==> config.mk <==
export PLATFORM = ihp-sg13g2
export DESIGN_NAME = spi_flash_emu_flat
export DESIGN_NICKNAME = d
export VERILOG_FILES = /design/src/rtl/spi_flash_emu_if.sv /design/src/rtl/spi_flash_emu.sv /design/src/flat_wrapper.sv
export SDC_FILE = /design/constraint.sdc
export NUM_CORES = 1
export LEC_CHECK = 0
export BUFFER_PORTS_ARGS = -buffer_cell sg13g2_buf_1
export CELL_PAD_IN_SITES_DETAIL_PLACEMENT = 1
export CELL_PAD_IN_SITES_GLOBAL_PLACEMENT = 2
export CORE_MARGIN = 24
export CORE_UTILIZATION = 39
export DETAILED_ROUTE_END_ITERATION = 16
export HOLD_SLACK_MARGIN = 0.08
export PLACE_DENSITY = 0.86
export SLEW_MARGIN = 20
export SYNTH_ARGS = -nofsm -noshare
export SYNTH_HDL_FRONTEND = slang
export SYNTH_SLANG_ARGS = --single-unit
==> constraint.sdc <==
create_clock -name i_clk -period 1.4 [get_ports i_clk]
set_input_delay 0 -clock i_clk [delete_from_list [all_inputs] [get_ports i_clk]]
set_output_delay 0 -clock i_clk [all_outputs]
set_load 0.1 [all_outputs]
==> src/rtl/spi_flash_emu_if.sv <==
// Word-fetch bus between the SPI flash emulator (master) and its backing memory (slave).
`timescale 1ns/1ps
interface spi_flash_emu_if;
    logic        mem_req;
    logic [21:0] mem_addr;
    logic        mem_ack;
    logic [31:0] mem_data;

    modport master (output mem_req, output mem_addr, input mem_ack, input mem_data);
    modport slave  (input mem_req, input mem_addr, output mem_ack, output mem_data);
endinterface

==> src/rtl/spi_flash_emu.sv <==
// SPI (mode 0) serial flash emulator answering READ (0x03) from a 32-bit word memory,
// with one-word prefetch so bytes stream without gaps.
`timescale 1ns/1ps
module spi_flash_emu (
    input  logic            i_clk,
    input  logic            i_reset,
    input  logic            i_enable,
    input  logic            i_spi_cs,
    input  logic            i_spi_clk,
    input  logic            i_spi_si,
    output logic            o_spi_so,
    output logic            o_spi_so_oe,
    output logic            o_cmd_stb,
    output logic [7:0]      o_cmd_byte,
    output logic            o_underrun,
    spi_flash_emu_if.master mem
);
    typedef enum logic [2:0] {IDLE, CMD, ADDR, DATA, IGNORE} state_t;

    state_t      r_state;
    logic [2:0]  r_cs_sync, r_sck_sync;
    logic [1:0]  r_si_sync;
    logic [4:0]  r_bit_cnt;
    logic [7:0]  r_cmd;
    logic [23:0] r_addr;
    logic [1:0]  r_lane;
    logic [2:0]  r_bit_idx;
    logic        r_byte_bad;
    logic [21:0] r_word_addr;
    logic [31:0] r_cur_word, r_nxt_word;
    logic        r_cur_valid, r_nxt_valid;
    logic        r_mem_req;
    logic [21:0] r_mem_addr;
    logic        r_pend, r_pf_need, r_discard;
    logic [21:0] r_pend_addr;
    logic        r_so, r_so_oe, r_cmd_stb, r_underrun;
    logic [7:0]  r_cmd_byte;

    logic        w_cs_rise, w_cs_fall, w_sck_rise, w_sck_fall, w_si;
    logic        w_ack_ok, w_cur_bit;
    logic [7:0]  w_cmd_next, w_cur_byte;
    logic [23:0] w_addr_next;

    // Bit [1] is the synchronized level, bit [2] its previous value for edge detection.
    assign w_cs_rise   = r_cs_sync[1] & ~r_cs_sync[2];
    assign w_cs_fall   = ~r_cs_sync[1] & r_cs_sync[2];
    assign w_sck_rise  = r_sck_sync[1] & ~r_sck_sync[2];
    assign w_sck_fall  = ~r_sck_sync[1] & r_sck_sync[2];
    assign w_si        = r_si_sync[1];
    assign w_cmd_next  = {r_cmd[6:0], w_si};
    assign w_addr_next = {r_addr[22:0], w_si};
    assign w_ack_ok    = mem.mem_ack & r_mem_req & ~r_discard;

    always_comb begin
        w_cur_byte = r_cur_word[31:24];
        case (r_lane)
            2'd0: w_cur_byte = r_cur_word[31:24];
            2'd1: w_cur_byte = r_cur_word[23:16];
            2'd2: w_cur_byte = r_cur_word[15:8];
            2'd3: w_cur_byte = r_cur_word[7:0];
            default: w_cur_byte = r_cur_word[31:24];
        endcase
    end
    assign w_cur_bit = w_cur_byte[3'd7 - r_bit_idx];

    always_ff @(posedge i_clk or negedge i_reset) begin
        if (!i_reset) begin
            r_state     <= IDLE;
            r_cs_sync   <= 3'b111;
            r_sck_sync  <= 3'b111;
            r_si_sync   <= 2'b11;
            r_bit_cnt   <= 5'd0;
            r_cmd       <= 8'd0;
            r_addr      <= 24'd0;
            r_lane      <= 2'd0;
            r_bit_idx   <= 3'd0;
            r_byte_bad  <= 1'b0;
            r_word_addr <= 22'd0;
            r_cur_word  <= 32'd0;
            r_nxt_word  <= 32'd0;
            r_cur_valid <= 1'b0;
            r_nxt_valid <= 1'b0;
            r_mem_req   <= 1'b0;
            r_mem_addr  <= 22'd0;
            r_pend      <= 1'b0;
            r_pend_addr <= 22'd0;
            r_pf_need   <= 1'b0;
            r_discard   <= 1'b0;
            r_so        <= 1'b0;
            r_so_oe     <= 1'b0;
            r_cmd_stb   <= 1'b0;
            r_cmd_byte  <= 8'd0;
            r_underrun  <= 1'b0;
        end else begin
            r_cs_sync  <= {r_cs_sync[1:0], i_spi_cs};
            r_sck_sync <= {r_sck_sync[1:0], i_spi_clk};
            r_si_sync  <= {r_si_sync[0], i_spi_si};
            r_cmd_stb  <= 1'b0;

            // Single-outstanding fetch engine: the first word of a READ beats the prefetch.
            if (mem.mem_ack && r_mem_req) begin
                r_mem_req <= 1'b0;
                r_discard <= 1'b0;
            end else if (!r_mem_req && !w_cs_rise) begin
                if (r_pend) begin
                    r_mem_req  <= 1'b1;
                    r_mem_addr <= r_pend_addr;
                    r_pend     <= 1'b0;
                end else if (r_pf_need) begin
                    r_mem_req  <= 1'b1;
                    r_mem_addr <= r_word_addr + 22'd1;
                    r_pf_need  <= 1'b0;
                end
            end

            if (w_ack_ok) begin
                if (r_cur_valid) begin
                    r_nxt_word  <= mem.mem_data;
                    r_nxt_valid <= 1'b1;
                end else begin
                    r_cur_word  <= mem.mem_data;
                    r_cur_valid <= 1'b1;
                end
            end

            if (w_cs_rise) begin
                r_state     <= IDLE;
                r_so        <= 1'b0;
                r_so_oe     <= 1'b0;
                r_pend      <= 1'b0;
                r_pf_need   <= 1'b0;
                r_cur_valid <= 1'b0;
                r_nxt_valid <= 1'b0;
                r_discard   <= r_mem_req & ~mem.mem_ack;
            end else begin
                case (r_state)
                    IDLE: begin
                        if (w_cs_fall) begin
                            r_state   <= i_enable ? CMD : IGNORE;
                            r_bit_cnt <= 5'd0;
                            r_cmd     <= 8'd0;
                            r_addr    <= 24'd0;
                        end
                    end
                    CMD: begin
                        if (w_sck_rise) begin
                            r_cmd <= w_cmd_next;
                            if (r_bit_cnt == 5'd7) begin
                                r_cmd_stb  <= 1'b1;
                                r_cmd_byte <= w_cmd_next;
                                r_bit_cnt  <= 5'd0;
                                r_state    <= (w_cmd_next == 8'h03) ? ADDR : IGNORE;
                            end else begin
                                r_bit_cnt <= r_bit_cnt + 5'd1;
                            end
                        end
                    end
                    ADDR: begin
                        if (w_sck_rise) begin
                            r_addr <= w_addr_next;
                            if (r_bit_cnt == 5'd23) begin
                                r_pend      <= 1'b1;
                                r_pend_addr <= w_addr_next[23:2];
                                r_word_addr <= w_addr_next[23:2];
                                r_lane      <= w_addr_next[1:0];
                                r_pf_need   <= (w_addr_next[1:0] == 2'd3);
                                r_bit_idx   <= 3'd0;
                                r_byte_bad  <= 1'b0;
                                r_state     <= DATA;
                            end else begin
                                r_bit_cnt <= r_bit_cnt + 5'd1;
                            end
                        end
                    end
                    DATA: begin
                        if (w_sck_fall) begin
                            r_so_oe <= 1'b1;
                            // A byte that started without its word stays zero to its end.
                            if (!r_cur_valid) begin
                                r_so       <= 1'b0;
                                r_underrun <= 1'b1;
                                r_byte_bad <= 1'b1;
                            end else begin
                                r_so <= r_byte_bad ? 1'b0 : w_cur_bit;
                            end
                            if (r_bit_idx == 3'd7) begin
                                r_bit_idx  <= 3'd0;
                                r_byte_bad <= 1'b0;
                                r_lane     <= r_lane + 2'd1;
                                if (r_lane == 2'd2) r_pf_need <= 1'b1;
                                if (r_lane == 2'd3) begin
                                    r_word_addr <= r_word_addr + 22'd1;
                                    r_nxt_valid <= 1'b0;
                                    if (r_nxt_valid) begin
                                        r_cur_word  <= r_nxt_word;
                                        r_cur_valid <= 1'b1;
                                    end else if (w_ack_ok) begin
                                        r_cur_word  <= mem.mem_data;
                                        r_cur_valid <= 1'b1;
                                    end else begin
                                        r_cur_valid <= 1'b0;
                                    end
                                end
                            end else begin
                                r_bit_idx <= r_bit_idx + 3'd1;
                            end
                        end
                    end
                    IGNORE: ;
                    default: r_state <= IDLE;
                endcase
            end
        end
    end

    assign o_spi_so     = r_so;
    assign o_spi_so_oe  = r_so_oe;
    assign o_cmd_stb    = r_cmd_stb;
    assign o_cmd_byte   = r_cmd_byte;
    assign o_underrun   = r_underrun;
    assign mem.mem_req  = r_mem_req;
    assign mem.mem_addr = r_mem_addr;
endmodule

==> src/flat_wrapper.sv <==
// flat-port wrapper written by rule: the top's interface ports become plain ports
module spi_flash_emu_flat 
  (i_clk, i_reset, i_enable, i_spi_cs, i_spi_clk, i_spi_si, o_spi_so, o_spi_so_oe, o_cmd_stb, o_cmd_byte, o_underrun, mem_mem_req, mem_mem_addr, mem_mem_ack, mem_mem_data);
  spi_flash_emu_if mem_i ();
  input  logic i_clk;
  input  logic i_reset;
  input  logic i_enable;
  input  logic i_spi_cs;
  input  logic i_spi_clk;
  input  logic i_spi_si;
  output logic o_spi_so;
  output logic o_spi_so_oe;
  output logic o_cmd_stb;
  output logic [7:0] o_cmd_byte;
  output logic o_underrun;
  output wire logic [$bits(mem_i.mem_req)-1:0] mem_mem_req;
  output wire logic [$bits(mem_i.mem_addr)-1:0] mem_mem_addr;
  input wire logic [$bits(mem_i.mem_ack)-1:0] mem_mem_ack;
  input wire logic [$bits(mem_i.mem_data)-1:0] mem_mem_data;
  assign mem_mem_req = mem_i.mem_req;
  assign mem_mem_addr = mem_i.mem_addr;
  assign mem_i.mem_ack = mem_mem_ack;
  assign mem_i.mem_data = mem_mem_data;
  spi_flash_emu u_core (.i_clk(i_clk), .i_reset(i_reset), .i_enable(i_enable), .i_spi_cs(i_spi_cs), .i_spi_clk(i_spi_clk), .i_spi_si(i_spi_si), .o_spi_so(o_spi_so), .o_spi_so_oe(o_spi_so_oe), .o_cmd_stb(o_cmd_stb), .o_cmd_byte(o_cmd_byte), .o_underrun(o_underrun), .mem(mem_i));
endmodule
# Yosys cells after proc, flatten, opt, wreduce, memory -nomap -nowiden
# Index checks and enable logic that the tools add are counted.
[word_totals]
inputBits = 39
wordCells = 213
output_inout_bits = 35
ff_bits = 200
[op_classes]
n_reduce_logical = 32
n_addsub = 5
n_bitwise = 16
eq_ne = 27
mux = 106
order_cmp = 1
[ops]
columns = ["operator", "n"]
rows = [
  ["32-bit two-way mux", 9],
  ["22-bit two-way mux", 7],
  ["1-bit two-way mux", 54],
  ["23-bit two-way mux", 2],
  ["23-bit case mux with 2 select lines", 1],
  ["22-bit case mux with 2 select lines", 1],
  ["3-bit two-way mux", 12],
  ["8-bit case mux with 4 select lines", 1],
  ["5-bit two-way mux", 5],
  ["6-bit AND reduction", 4],
  ["22-bit by 1-bit adder with 22-bit output (second input constant)", 1],
  ["4-bit AND reduction", 5],
  ["2-bit by 1-bit inequality test with 1-bit output (second input constant)", 8],
  ["2-bit nonzero test", 8],
  ["3-bit by 1-bit inequality test with 1-bit output (second input constant)", 5],
  ["5-bit case mux with 3 select lines", 1],
  ["7-bit two-way mux", 2],
  ["7-bit case mux with 2 select lines", 1],
  ["3-bit case mux with 4 select lines", 1],
  ["1-bit inverter", 9],
  ["8-bit by 2-bit == test with 1-bit output (second input constant)", 1],
  ["2-bit two-way mux", 4],
  ["1-bit AND", 7],
  ["7-bit AND reduction", 1],
  ["27 further kinds", 37],
]

# Logic depth before layout (Yosys ltp)
# Gate-level depths: netlist (run 1).
[logic_depth]
word_depth = 11
ltp_mapped = 10
depth_no_buf = 5

# Worst setup path after synthesis (run 1)
# OpenSTA, ideal clock, no wires.
[synth_path]
path_kind = "flip-flop to flip-flop"
startpoint = "register u_core.r_mem_req, in the netlist u_core.mem.mem_req"
endpoint = "register u_core.r_nxt_word[20]"
path_buffers = 3
setup_ps = 122
setup_slack_ps = -89
stages_incl_launch_ff = 7
required_ps = 1278
t_arrival_ps = 1367
period_less_slack_ps = 1489
path_cell_list = "dfrbpq_1 buf_2 nand2_1 nor3_1 buf_1 buf_1 mux2_1"
[synth_via]
elab_chain_cells = 3
[synth_lines]
columns = ["item", "line_no", "text"]
rows = [
  ["from (decl)", "spi_flash_emu.sv:32", "logic r_mem_req;"],
  ["from (signal assigned)", "spi_flash_emu.sv:83", "r_mem_req <= 1'b0;"],
  ["from (signal assigned)", "spi_flash_emu.sv:102", "r_mem_req <= 1'b0;"],
  ["from (signal assigned)", "spi_flash_emu.sv:106", "r_mem_req <= 1'b1;"],
  ["1-bit AND (2 in series)", "spi_flash_emu.sv:52", "assign w_ack_ok = mem.mem_ack & r_mem_req & ~r_discard;"],
  ["2-bit AND reduction (no line)", "n/a", ""],
  ["to (signal assigned)", "spi_flash_emu.sv:118", "r_nxt_word <= mem.mem_data;"],
  ["to (decl)", "spi_flash_emu.sv:30", "logic [31:0] r_cur_word, r_nxt_word;"],
]
# No other way between the ends.
# A chain may end at the register's enable or synchronous reset.

# Final worst setup path (run 1)
[layout_path]
startpoint = "register u_core.r_lane[1]"
endpoint = "register u_core.r_cur_word[16]"
[layout_via]
elab_chain_cells = 6
[layout_lines]
columns = ["item", "line_no", "text"]
rows = [
  ["from (decl)", "spi_flash_emu.sv:26", "logic [1:0] r_lane;"],
  ["from (signal assigned)", "spi_flash_emu.sv:165", "r_lane <= w_addr_next[1:0];"],
  ["from (signal assigned)", "spi_flash_emu.sv:189", "r_lane <= r_lane + 2'd1;"],
  ["2-bit == test", "spi_flash_emu.sv:191", "if (r_lane == 2'd3) begin"],
  ["32-bit two-way mux", "spi_flash_emu.sv:191", ""],
  ["32-bit two-way mux", "spi_flash_emu.sv:186", "if (r_bit_idx == 3'd7) begin"],
  ["32-bit two-way mux", "spi_flash_emu.sv:176", "if (w_sck_fall) begin"],
  ["32-bit two-way mux", "spi_flash_emu.sv:136", "case (r_state)"],
  ["32-bit two-way mux", "spi_flash_emu.sv:126", "if (w_cs_rise) begin"],
  ["to (signal assigned)", "spi_flash_emu.sv:121", "r_cur_word <= mem.mem_data;"],
  ["to (signal assigned)", "spi_flash_emu.sv:195", "r_cur_word <= r_nxt_word;"],
  ["to (signal assigned)", "spi_flash_emu.sv:198", "r_cur_word <= mem.mem_data;"],
  ["to (decl)", "spi_flash_emu.sv:30", ""],
]
# No other way between the ends.

==> results.md, run 1 <==
* Max incr delay on CP at 0.20 ns
* Slew headroom at 0.819
* Failing checks: fanout limit
* Finished Layout Cells at 1197
* Most frequent cells in the layout: buf_1 (207), dfrbpq_1 (194), mux2_1 (136)
* Well Taps at 0
* Mux share of post-synthesis cell area at 0.146
* Starting Density at 0.399
* Reg2reg setup slack at 0.03 ns
* Sink Count at 200
* Avg WL per Cell at 31.8 microns
* Final worst-path cycle share at 0.982
* Full die area at 69800 sq um
* Setup_tns at 0 ns
* Number of global-route vias before repair at 8243
* Worst-Skew Late Latency at 0.38 ns
* Critical path cell sequence: nand3_1 -> buf_1 -> nor4_2 -> buf_2 -> a21o_1 -> and2_2 -> buf_2 -> mux2_1
* Routed via count at 7661
* Synth area leader: dfrbpq_1
* Max-fanout violation count at 1
* Placed insts at 1084
* Synth top area cells: dfrbpq_1 (54%), mux2_1 (14%), o21ai_1 (4.4%)
* Compound-Gate Fraction of Synth Area at 0.105
* Most common cell after layout, fill and taps aside: buf_1
* First-pass GRT wire length at 58200 microns
* Row cnt at 56
* Pleak at 1540 nW
* Count of max-cap constraint violations at 0
* Fmax at 727 MHz
* DP Area at 19100 sq um
* I/O Buffers at 73
* Peak supply drop at 19900 uV
* Worst hold slack at 0.193 ns
* Clk pin slew, worst setup/hold paths at 0.03 ns
* Max Slew Vio Count at 0
* Core Util, Final at 0.473
* # DRC at 0
* Clock Skews at 0.0149 ns
* Pwr per Cell Area at 661 nW/um^2
* Routed wire length at 38100 microns
* Die X at 264 microns
* Seq. cell area at 9810 sq um
* Cells on worst reg2reg path at 8
* Xor/xnor cell area share of the yosys netlist at 0.0175
* Final hold vios at 0
* Worst Path Arrival at 1.62 ns
* Antenna Cells at 0
* Overflow after GRT at 0
* CP max-delay cell: and2_2
* Internal power at 0.0119 W
* Mapped Nets at 958
* Mapped Area at 18200 sq um
* Crit Path Class: reg -> reg
* Clock power frac at 0.364
* Via density at 6.40
* WP buf/inv at 3
* Critical path endpoint: u_core.r_cur_word[16]$_DFF_PN0_
* Share of cells above drive strength 1 at 0.105
* Switching Share at 0.171
* Max clock buf depth at 3
* Post-synthesis sequential area ratio at 0.538
* Critical Path Stages at 8
* Most frequent CP cell: buf_2
* CP required at 1.65 ns
* # IOs at 74
* CTS tree: done
* Seq cells post-synth at 200
* Outcome: finished, violations left
* Comb pwr share at 0.069
* Hold Path Class: reg -> reg
* Crit end category: flip-flop
* CTS buffer count at 49
* Core area at 45700 sq um
* Largest net degree at the start of global routing at 17
* Fillers at 2936
* Antenna viol nets, final at 0
* Reg power frac at 0.567
* Area grow syn2layout at 18.7%
* Mapped Cells at 919
* Share of the synthesized area in the top cell type at 0.538
* Synth cell types at 38
* RSZ-0062 raised after global routing: yes
* DR pass1 iterations at 4
* Top FF cell, synth: dfrbpq_1
* RR Endpoint: u_core.r_cur_word[16]$_DFF_PN0_
* Top delay family on crit path: simple AND/OR/NAND/NOR gates
* Initial antenna violation count at 0
* Drt initial violations at 376
* Post-synthesis simple-gate area fraction at 0.117
* Switch Pwr at 0.00245 W
* Die height at 264 microns
* DP HPWL at 26200 microns
* Worst setup path start: u_core.r_lane[1]$_DFFE_PN0P_
* Post-Layout Inst Area at 21600 sq um
* GPL Wtd Cong at 0.510
* Ys Warns at 1
* Worst Setup Start Kind: flip-flop
* Multi-input logic area at 7050 sq um
* Final-report setup violation count at 0
* Final net count at 1229
* Root buf cell: buf_8
* Worst Path Max Fanout at 7
* Worst-Margin Slew at 0.455 ns
* Largest family of logic cells by synthesized area: multiplexers
* Tmin final at 1.37 ns
* R2r startpoint: u_core.r_lane[1]$_DFFE_PN0P_
* CTS H-Tree Depth at 5
* Total global-route track usage at 0.0709
* Mean Syn Cell Area at 19.8 sq um
power groups by stage:
stage | logic (W) | clock network, W | registers, W
after global routing | 0.00108 | 0.00547 | 0.00813
after floorplan | 0.000637 | 0 | 0.00815
after CTS | 0.000947 | 0.00524 | 0.00811
after global placement | 0.000852 | 0 | 0.00817
after detailed placement | 0.000868 | 0 | 0.00818
final | 0.000982 | 0.00521 | 0.00812
sequential cells by signal, indices dropped and copies added (netlist names), 2 cells and up:
register             count
u_core.mem.mem_addr     22
u_core.o_cmd_byte        8
u_core.r_addr           23
u_core.r_bit_cnt         5
u_core.r_bit_idx         3
u_core.r_cmd             7
u_core.r_cs_sync         3
u_core.r_cur_word       32
u_core.r_lane            2
u_core.r_nxt_word       32
u_core.r_pend_addr      22
u_core.r_sck_sync        3
u_core.r_si_sync         2
u_core.r_state           3
u_core.r_word_addr      22
cell type report:
| class | count | area share |
|---|---|---|
| clock inverters | 8 | 0.00201 |
| clock buffers | 50 | 0.0699 |
| flip-flops and latches | 200 | 0.453 |
| repair buffers | 301 | 0.135 |
| inverters | 57 | 0.0143 |
| multi-input cells | 581 | 0.326 |
cell families (layout without fill, tap and decap cells):
kind of cell	count (synthesis)	after routing
XOR/XNOR	22	22
AND/OR/NAND/NOR	225	225
flip-flops	200	200
AO/OA/AOI/OAI	193	193
buffers and inverters	138	416
multiplexers	141	141
stage by stage:
step | setup slack [ns] | total power (W)
floorplan | 0.0590 | 0.00878
global placement | 0.00978 | 0.00902
detailed placement | -0.0678 | 0.00904
CTS | -0.0166 | 0.0143
global route | -0.0529 | 0.0147
finish | 0.0251 | 0.0143
Yosys cell counts, types with 12 or more instances:
cell type,count
a22oi_1,45
buf_2,14
dfrbpq_1,200
buf_8,15
nand2_1,57
o21ai_1,88
and3_1,17
buf_1,37
nor2_1,28
nand3_1,17
xnor2_1,19
inv_1,57
mux2_1,136
nand2b_1,18
a21oi_1,42
nor3_1,13
a21o_1,12
worst min-delay path by stage:
stage	from	to	cells past startpoint
global route	mem_mem_data[4]	u_core.r_nxt_word[4]$_DFFE_PN0P_	3
finish	u_core.r_si_sync[0]$_DFF_PN1_	u_core.r_si_sync[1]$_DFF_PN1_	0
detailed placement	i_spi_cs	u_core.r_cs_sync[0]$_DFF_PN1_	2
global placement	i_spi_si	u_core.r_si_sync[0]$_DFF_PN1_	2
CTS	mem_mem_ack	u_core.mem.mem_req$_DFFE_PN0P_	3
floorplan	i_spi_cs	u_core.r_cs_sync[0]$_DFF_PN1_	1
per-layer routing:
layer	track usage	up-vias	wire, microns
Metal4	0.000747	0	841
Metal5	0	-	0
Metal2	0.183	3605	21100
Metal3	0.108	120	16100
Metal1	-	3936	-
what timing repair did:
item	4_1_cts	5_1_grt
pin swaps	2	12
gates resized for setup	6	30
hold buffers	41	0
hold endpoints to repair	78	0
setup buffers	5	9
endpoints found under the setup margin	35	82
No activity file was read; power rests on OpenSTA's default activity.
==> run 2, diff against run 1 <==
--- a/constraint.sdc
+++ b/constraint.sdc
@@ -3,2 +3,2 @@
 set_output_delay 0 -clock i_clk [all_outputs]
-set_load 0.1 [all_outputs]
+set_load 0.02 [all_outputs]
==> run 2 against run 1 <==
Against the previous run: the flow finishes with violations (fanout limit, setup timing); final area is 1.6% higher; largest cell class unchanged; first-iteration DRC count is 1.9% lower; global-route usage is 0.092 points lower; critical path type unchanged; via count is 3.0% higher; clock-buffer cell count is 1 lower.
==> results.md, run 2 (synthesis gave the netlist of run 1 again) <==
* Antenna Cells at 0 (unchanged)
* Worst Path Arrival at 1.68 ns (+0.06 ns)
* Starting Density at 0.399 (unchanged)
* Setup_tns at -0.301 ns (-0.301 ns)
* CP max-delay cell: dfrbpq_2
* Hold Path Class: reg -> reg
* Worst hold slack at 0.192 ns (-0.000678 ns)
* RSZ-0062 raised after global routing: yes
* Worst-Margin Slew at 0.302 ns (-0.153 ns)
* Final worst setup slack at -0.0306 ns (-0.0558 ns)
* Pleak at 1530 nW (-0.91%)
* CP required at 1.65 ns (about the same)
* Well Taps at 0 (unchanged)
* Count of max-cap constraint violations at 0 (unchanged)
* # DRC at 0 (unchanged)
* Dpl ws at -0.0125 ns (+0.0553 ns)
* Tmin final at 1.43 ns (+0.0558 ns)
* First-pass GRT wire length at 57900 microns (-0.62%)
* Via density at 6.47 (+1.1%)
* Avg WL per Cell at 32.3 microns (+1.6%)
* Fillers at 2935 (-0.034%)
* Final-report setup violation count at 22 (+22)
* Clk pin slew, worst setup/hold paths at 0.03 ns (about the same)
* DR pass1 iterations at 4 (unchanged)
* Total global-route track usage at 0.0700 (-0.000923)
* Most frequent cells in the layout: buf_1 (217), dfrbpq_1 (196), mux2_1 (136)
* Critical path cell sequence: nand3b_1 -> nor4_2 -> buf_2 -> a21o_2 -> and2_2 -> buf_8 -> buf_16 -> mux2_1
* Max Slew Vio Count at 0 (unchanged)
* # IOs at 74 (unchanged)
* CTS buffer count at 49 (unchanged)
* Clock Skews at 0.0117 ns (-0.00314 ns)
* Max clock buf depth at 3 (unchanged)
* Failing checks: fanout limit, setup timing
* Final hold vios at 0 (unchanged)
* Share of cells above drive strength 1 at 0.111 (+0.00548)
* DP HPWL at 26800 microns (+2.3%)
* GPL Wtd Cong at 0.501 (-1.6%)
* Seq. cell area at 9810 sq um (about the same)
* Fmax at 699 MHz (-3.9%)
* Final worst-path cycle share at 1.02 (+0.0398)
* Initial antenna violation count at 0 (unchanged)
* WP buf/inv at 3 (unchanged)
* Die height at 264 microns (unchanged)
* I/O Buffers at 73 (unchanged)
* Max incr delay on CP at 0.20 ns (about the same)
* Overflow after GRT at 0 (unchanged)
* Peak supply drop at 9240 uV (-54%)
* Multi-input logic area at 7040 sq um (-0.10%)
* Crit end category: flip-flop
* Routed wire length at 39400 microns (+3.4%)
* Final net count at 1252 (+1.9%)
* Sink Count at 200 (unchanged)
* Reg2reg setup slack at -0.03 ns (-0.06 ns)
* Top Registers: u_core.r_cur_word: 32 flops, u_core.r_nxt_word: 32 flops, u_core.r_addr: 23 flops
* CTS H-Tree Depth at 5 (unchanged)
* Root buf cell: buf_8
* Routed via count at 7890 (+3.0%)
* Full die area at 69800 sq um (unchanged)
* Worst Setup Start Kind: flip-flop
* Die X at 264 microns (unchanged)
* Number of global-route vias before repair at 8293 (+0.61%)
* Top delay family on crit path: simple AND/OR/NAND/NOR gates
* Area grow syn2layout at 20.6%
* Drt initial violations at 369 (-1.9%)
* Worst Path Max Fanout at 8 (+1)
* Worst-Skew Late Latency at 0.38 ns (about the same)
* CTS tree: done
* Antenna viol nets, final at 0 (unchanged)
* Largest net degree at the start of global routing at 17 (unchanged)
* Row cnt at 56 (unchanged)
* Slew headroom at 0.880 (+0.0611)
* Outcome: finished, violations left
* Most common cell after layout, fill and taps aside: buf_1
* Max-fanout violation count at 1 (unchanged)
* Crit Path Class: reg -> reg
* Pwr per Cell Area at 654 nW/um^2 (-1.0%)
* Core area at 45700 sq um (unchanged)
==> run 2: cell count changes in the layout (fill, tap and decap cells not counted), sizes merged <==
cell	change
buf	+22
==> run 2: power by group <==
group | switching [W] | internal (W)
registers | 0.000102 | 0.00801
logic | 0.000568 | 0.000451
clock network | 0.00183 | 0.00341
total | 0.00250 | 0.0119
==> run 2: metrics by stage <==
step	instances	area, sq um	utilization	total power, W
after global placement	1085	19200	0.420	0.00903
after detailed placement	1085	19200	0.420	0.00906
after global routing	1219	22000	0.481	0.0148
after floorplan	919	18200	-	0.00878
after CTS	1189	21500	0.470	0.0143
final	1219	22000	0.481	0.0144
==> run 2: timing repair <==
item	CTS	global route
endpoints found under the hold margin	76	0
hold buffers	41	0
resized for setup	4	45
pin swaps	6	25
setup buffers	6	32
setup endpoints to repair	40	75
==> run 2: path summary, 6_finish.rpt <==
check / from / endpoint / cells past startpoint
min in group asynchronous: i_reset / u_core.r_cmd[2]$_DFFE_PN0P_ / 3
worst min-delay path: u_core.r_cs_sync[0]$_DFF_PN1_ / u_core.r_cs_sync[1]$_DFF_PN1_ / 0
worst max register to register: u_core.r_sck_sync[1]$_DFF_PN1_ / u_core.r_cur_word[3]$_DFF_PN0_ / 8
worst min register to register: u_core.r_cs_sync[0]$_DFF_PN1_ / u_core.r_cs_sync[1]$_DFF_PN1_ / 0
worst max-delay path: u_core.r_sck_sync[1]$_DFF_PN1_ / u_core.r_cur_word[3]$_DFF_PN0_ / 8
max in group asynchronous: i_reset / u_core.r_sck_sync[2]$_DFF_PN1_ / 4
==> run 2: layout make-up <==
type,instances,share of cell area
multi-input cells,581,0.320
flip-flops and latches,200,0.446
clock buffers,49,0.0685
repair buffers,324,0.149
clock inverters,8,0.00198
inverters,57,0.0141
==> run 2: metal layers <==
layer / up-vias / part of all wire / wire length, microns / global-route usage
Metal1: 4009 / - / - / -
Metal2: 3724 / 0.55 / 21800 / 0.180
Metal3: 155 / 0.42 / 16400 / 0.108
Metal4: 2 / 0.030 / 1170 / 0
Metal5: - / 0.00030 / 12 / 0
==> run 3, diff against run 2 <==
- clock period: 1.4 -> 1.2 ns (I/O delays scaled with it)
==> run 3 against run 2 <==
Against the previous run: the run still ends with fanout limit, setup timing unresolved; critical path depth is 1 lower; combinational power is 37% higher; sequential power is 17% higher; global-route usage is 0.67 points higher; die area stayed put; final area is 4.9% higher; routed wire length is 7.2% higher; non-clock buffer count is 51 higher; sequential share of layout area is 2.1 points lower; worst setup slack worse by 0.18 ns; via count is 2.9% higher; largest power group unchanged.
==> results.md, run 3 (synthesis gave the netlist of run 1 again) <==
* DR pass1 iterations at 4 (unchanged)
* Number of global-route vias before repair at 8601 (+3.7%)
* Fmax at 707 MHz (+1.1%)
* Worst hold slack at 0.112 ns (-0.0798 ns)
* Final worst setup slack at -0.215 ns (-0.184 ns)
* Final-report setup violation count at 82 (+270%)
* Core Util, Final at 0.504 (+0.0235)
* CP max-delay cell: and2_2
* Critical path cell sequence: nand3b_1 -> nor4_2 -> buf_2 -> a21o_1 -> and2_2 -> buf_8 -> mux2_1
* Setup_tns at -10.20 ns (-9.90 ns)
* Wire length on Metal4 at 1140 microns (-2.9%)
* Tmin final at 1.41 ns (-0.0159 ns)
* Routed via count at 8121 (+2.9%)
* Largest net degree at the start of global routing at 17 (unchanged)
* Crit Path Class: reg -> reg
* Final worst-path cycle share at 1.18 (+0.157)
* Core area at 45700 sq um (unchanged)
* Avg WL per Cell at 33.2 microns (+2.9%)
* Slew headroom at 0.894 (+0.0140)
* CTS H-Tree Depth at 5 (unchanged)
* Worst Path Max Fanout at 8 (unchanged)
* Overflow after GRT at 0 (unchanged)
* Metal3 Wirelength at 16900 microns (+3.2%)
* Sink Count at 200 (unchanged)
* Finished Layout Cells at 1270 (+4.2%)
* Worst setup path start: u_core.r_sck_sync[1]$_DFF_PN1_
* Initial antenna violation count at 0 (unchanged)
* Most frequent cells in the layout: buf_1 (215), dfrbpq_1 (193), mux2_1 (136)
* Top delay family on crit path: simple AND/OR/NAND/NOR gates
* Crit end category: flip-flop
* Row cnt at 56 (unchanged)
* Final hold vios at 0 (unchanged)
* WL Metal2 at 24200 microns (+11%)
* Max-fanout violation count at 1 (unchanged)
* R2r startpoint: u_core.r_sck_sync[1]$_DFF_PN1_
* Full die area at 69800 sq um (unchanged)
* Area grow syn2layout at 26.5%
* Well Taps at 0 (unchanged)
* Max incr delay on CP at 0.22 ns (+0.02 ns)
* First-pass GRT wire length at 62500 microns (+8.1%)
* Worst-Margin Slew at 0.266 ns (-0.0351 ns)
* Outcome: finished, violations left
* Failing checks: fanout limit, setup timing
* # DRC at 0 (unchanged)
* Critical path endpoint: u_core.r_cur_word[12]$_DFF_PN0_
* WP buf/inv at 2 (-1)
* Clock Skews at 0.0127 ns (+0.000972 ns)
* GPL Wtd Cong at 0.504 (+0.46%)
* Die height at 264 microns (unchanged)
* Most common cell after layout, fill and taps aside: buf_1
* Starting Density at 0.399 (unchanged)
* Die X at 264 microns (unchanged)
* Pwr per Cell Area at 736 nW/um^2 (+12%)
* Top Registers: u_core.r_cur_word: 32 flops, u_core.r_nxt_word: 32 flops, u_core.r_addr: 23 flops
* Max clock buf depth at 3 (unchanged)
* Pleak at 1480 nW (-3.3%)
* Worst-Skew Late Latency at 0.37 ns (about the same)
* RSZ-0062 raised after global routing: yes
* Total global-route track usage at 0.0767 (+0.00672)
* Worst Setup Start Kind: flip-flop
* Root buf cell: buf_8
* CP required at 1.44 ns (-0.21 ns)
* CTS buffer count at 49 (unchanged)
* Critical Path Stages at 7 (-1)
* CTS tree: done
* Hold Path Class: in -> async
* Routed wire length at 42200 microns (+7.2%)
* Drt initial violations at 381 (+3.3%)
* DP HPWL at 27700 microns (+3.2%)
* Top routing layer in use: Metal4
* Antenna Cells at 0 (unchanged)
* I/O Buffers at 73 (unchanged)
* Clk pin slew, worst setup/hold paths at 0.03 ns (about the same)
* Count of max-cap constraint violations at 0 (unchanged)
* RR Endpoint: u_core.r_cur_word[12]$_DFF_PN0_
* Worst Path Arrival at 1.66 ns (-0.02 ns)
* # IOs at 74 (unchanged)
* Via density at 6.39 (-1.2%)
* Peak supply drop at 8590 uV (-7.0%)
* Final net count at 1303 (+4.1%)
* Max Slew Vio Count at 0 (unchanged)
* Placed insts at 1139 (+5.0%)
* Cells on worst reg2reg path at 7 (-1)
* Share of cells above drive strength 1 at 0.173 (+0.0625)
* Antenna viol nets, final at 0 (unchanged)
* Reg2reg setup slack at -0.21 ns (-0.18 ns)
## run 3: cell types whose count changed in the layout (fill, tap and decap cells not counted), sizes merged
cell,previous run,this run
buf,332,385
dlygate4sd3,41,39
## run 3: metrics by stage
stage	setup slack, ns	power (W)	area (sq um)
3_3_place_gp	-0.126	0.0106	19900
2_1_floorplan	-0.114	0.0102	18300
4_1_cts	-0.165	0.0168	22500
3_5_place_dp	-0.205	0.0107	19900
6_report	-0.215	0.0170	23000
5_1_grt	-0.272	0.0174	23000
## run 3: report_power, final
part	switching, W	internal, W	total [W]
Combinational	0.000708	0.000694	0.00140
Clock	0.00211	0.00398	0.00609
Sequential	0.000122	0.00935	0.00947
Total	0.00294	0.0140	0.0170
## run 3: layout make-up
class	instances	area (sq um)
clock buffer	49	1500
inverter	57	312
timing repair buffer	375	4170
fill	2882	22700
multi-input combinational	581	7210
clock inverter	8	43.5
sequential	200	9810
## run 3: layer usage
metal | up-vias | GRT usage
Metal1 | 4103 | -
Metal3 | 150 | 0.112
Metal5 | - | 0
Metal2 | 3868 | 0.202
Metal4 | 0 | 0.00218
## run 3: timing repair
action,CTS,global route
resized for setup,33,72
setup endpoints to repair,110,154
gates cloned,0,0
pin swaps,16,29
endpoints found under the hold margin,72,0
hold buffers,39,0
setup buffers,24,16
## run 3: worst min-delay path by stage
stage,depth (start not counted),slack [ns],from,to
finish,2,0.11,i_reset,u_core.o_cmd_byte[3]$_DFFE_PN0P_
global route,3,0.10,i_spi_cs,u_core.r_cs_sync[0]$_DFF_PN1_
CTS,3,0.09,i_spi_cs,u_core.r_cs_sync[0]$_DFF_PN1_
detailed placement,2,0.11,i_spi_si,u_core.r_si_sync[0]$_DFF_PN1_
global placement,2,0.11,i_spi_si,u_core.r_si_sync[0]$_DFF_PN1_
floorplan,1,0.05,i_spi_cs,u_core.r_cs_sync[0]$_DFF_PN1_
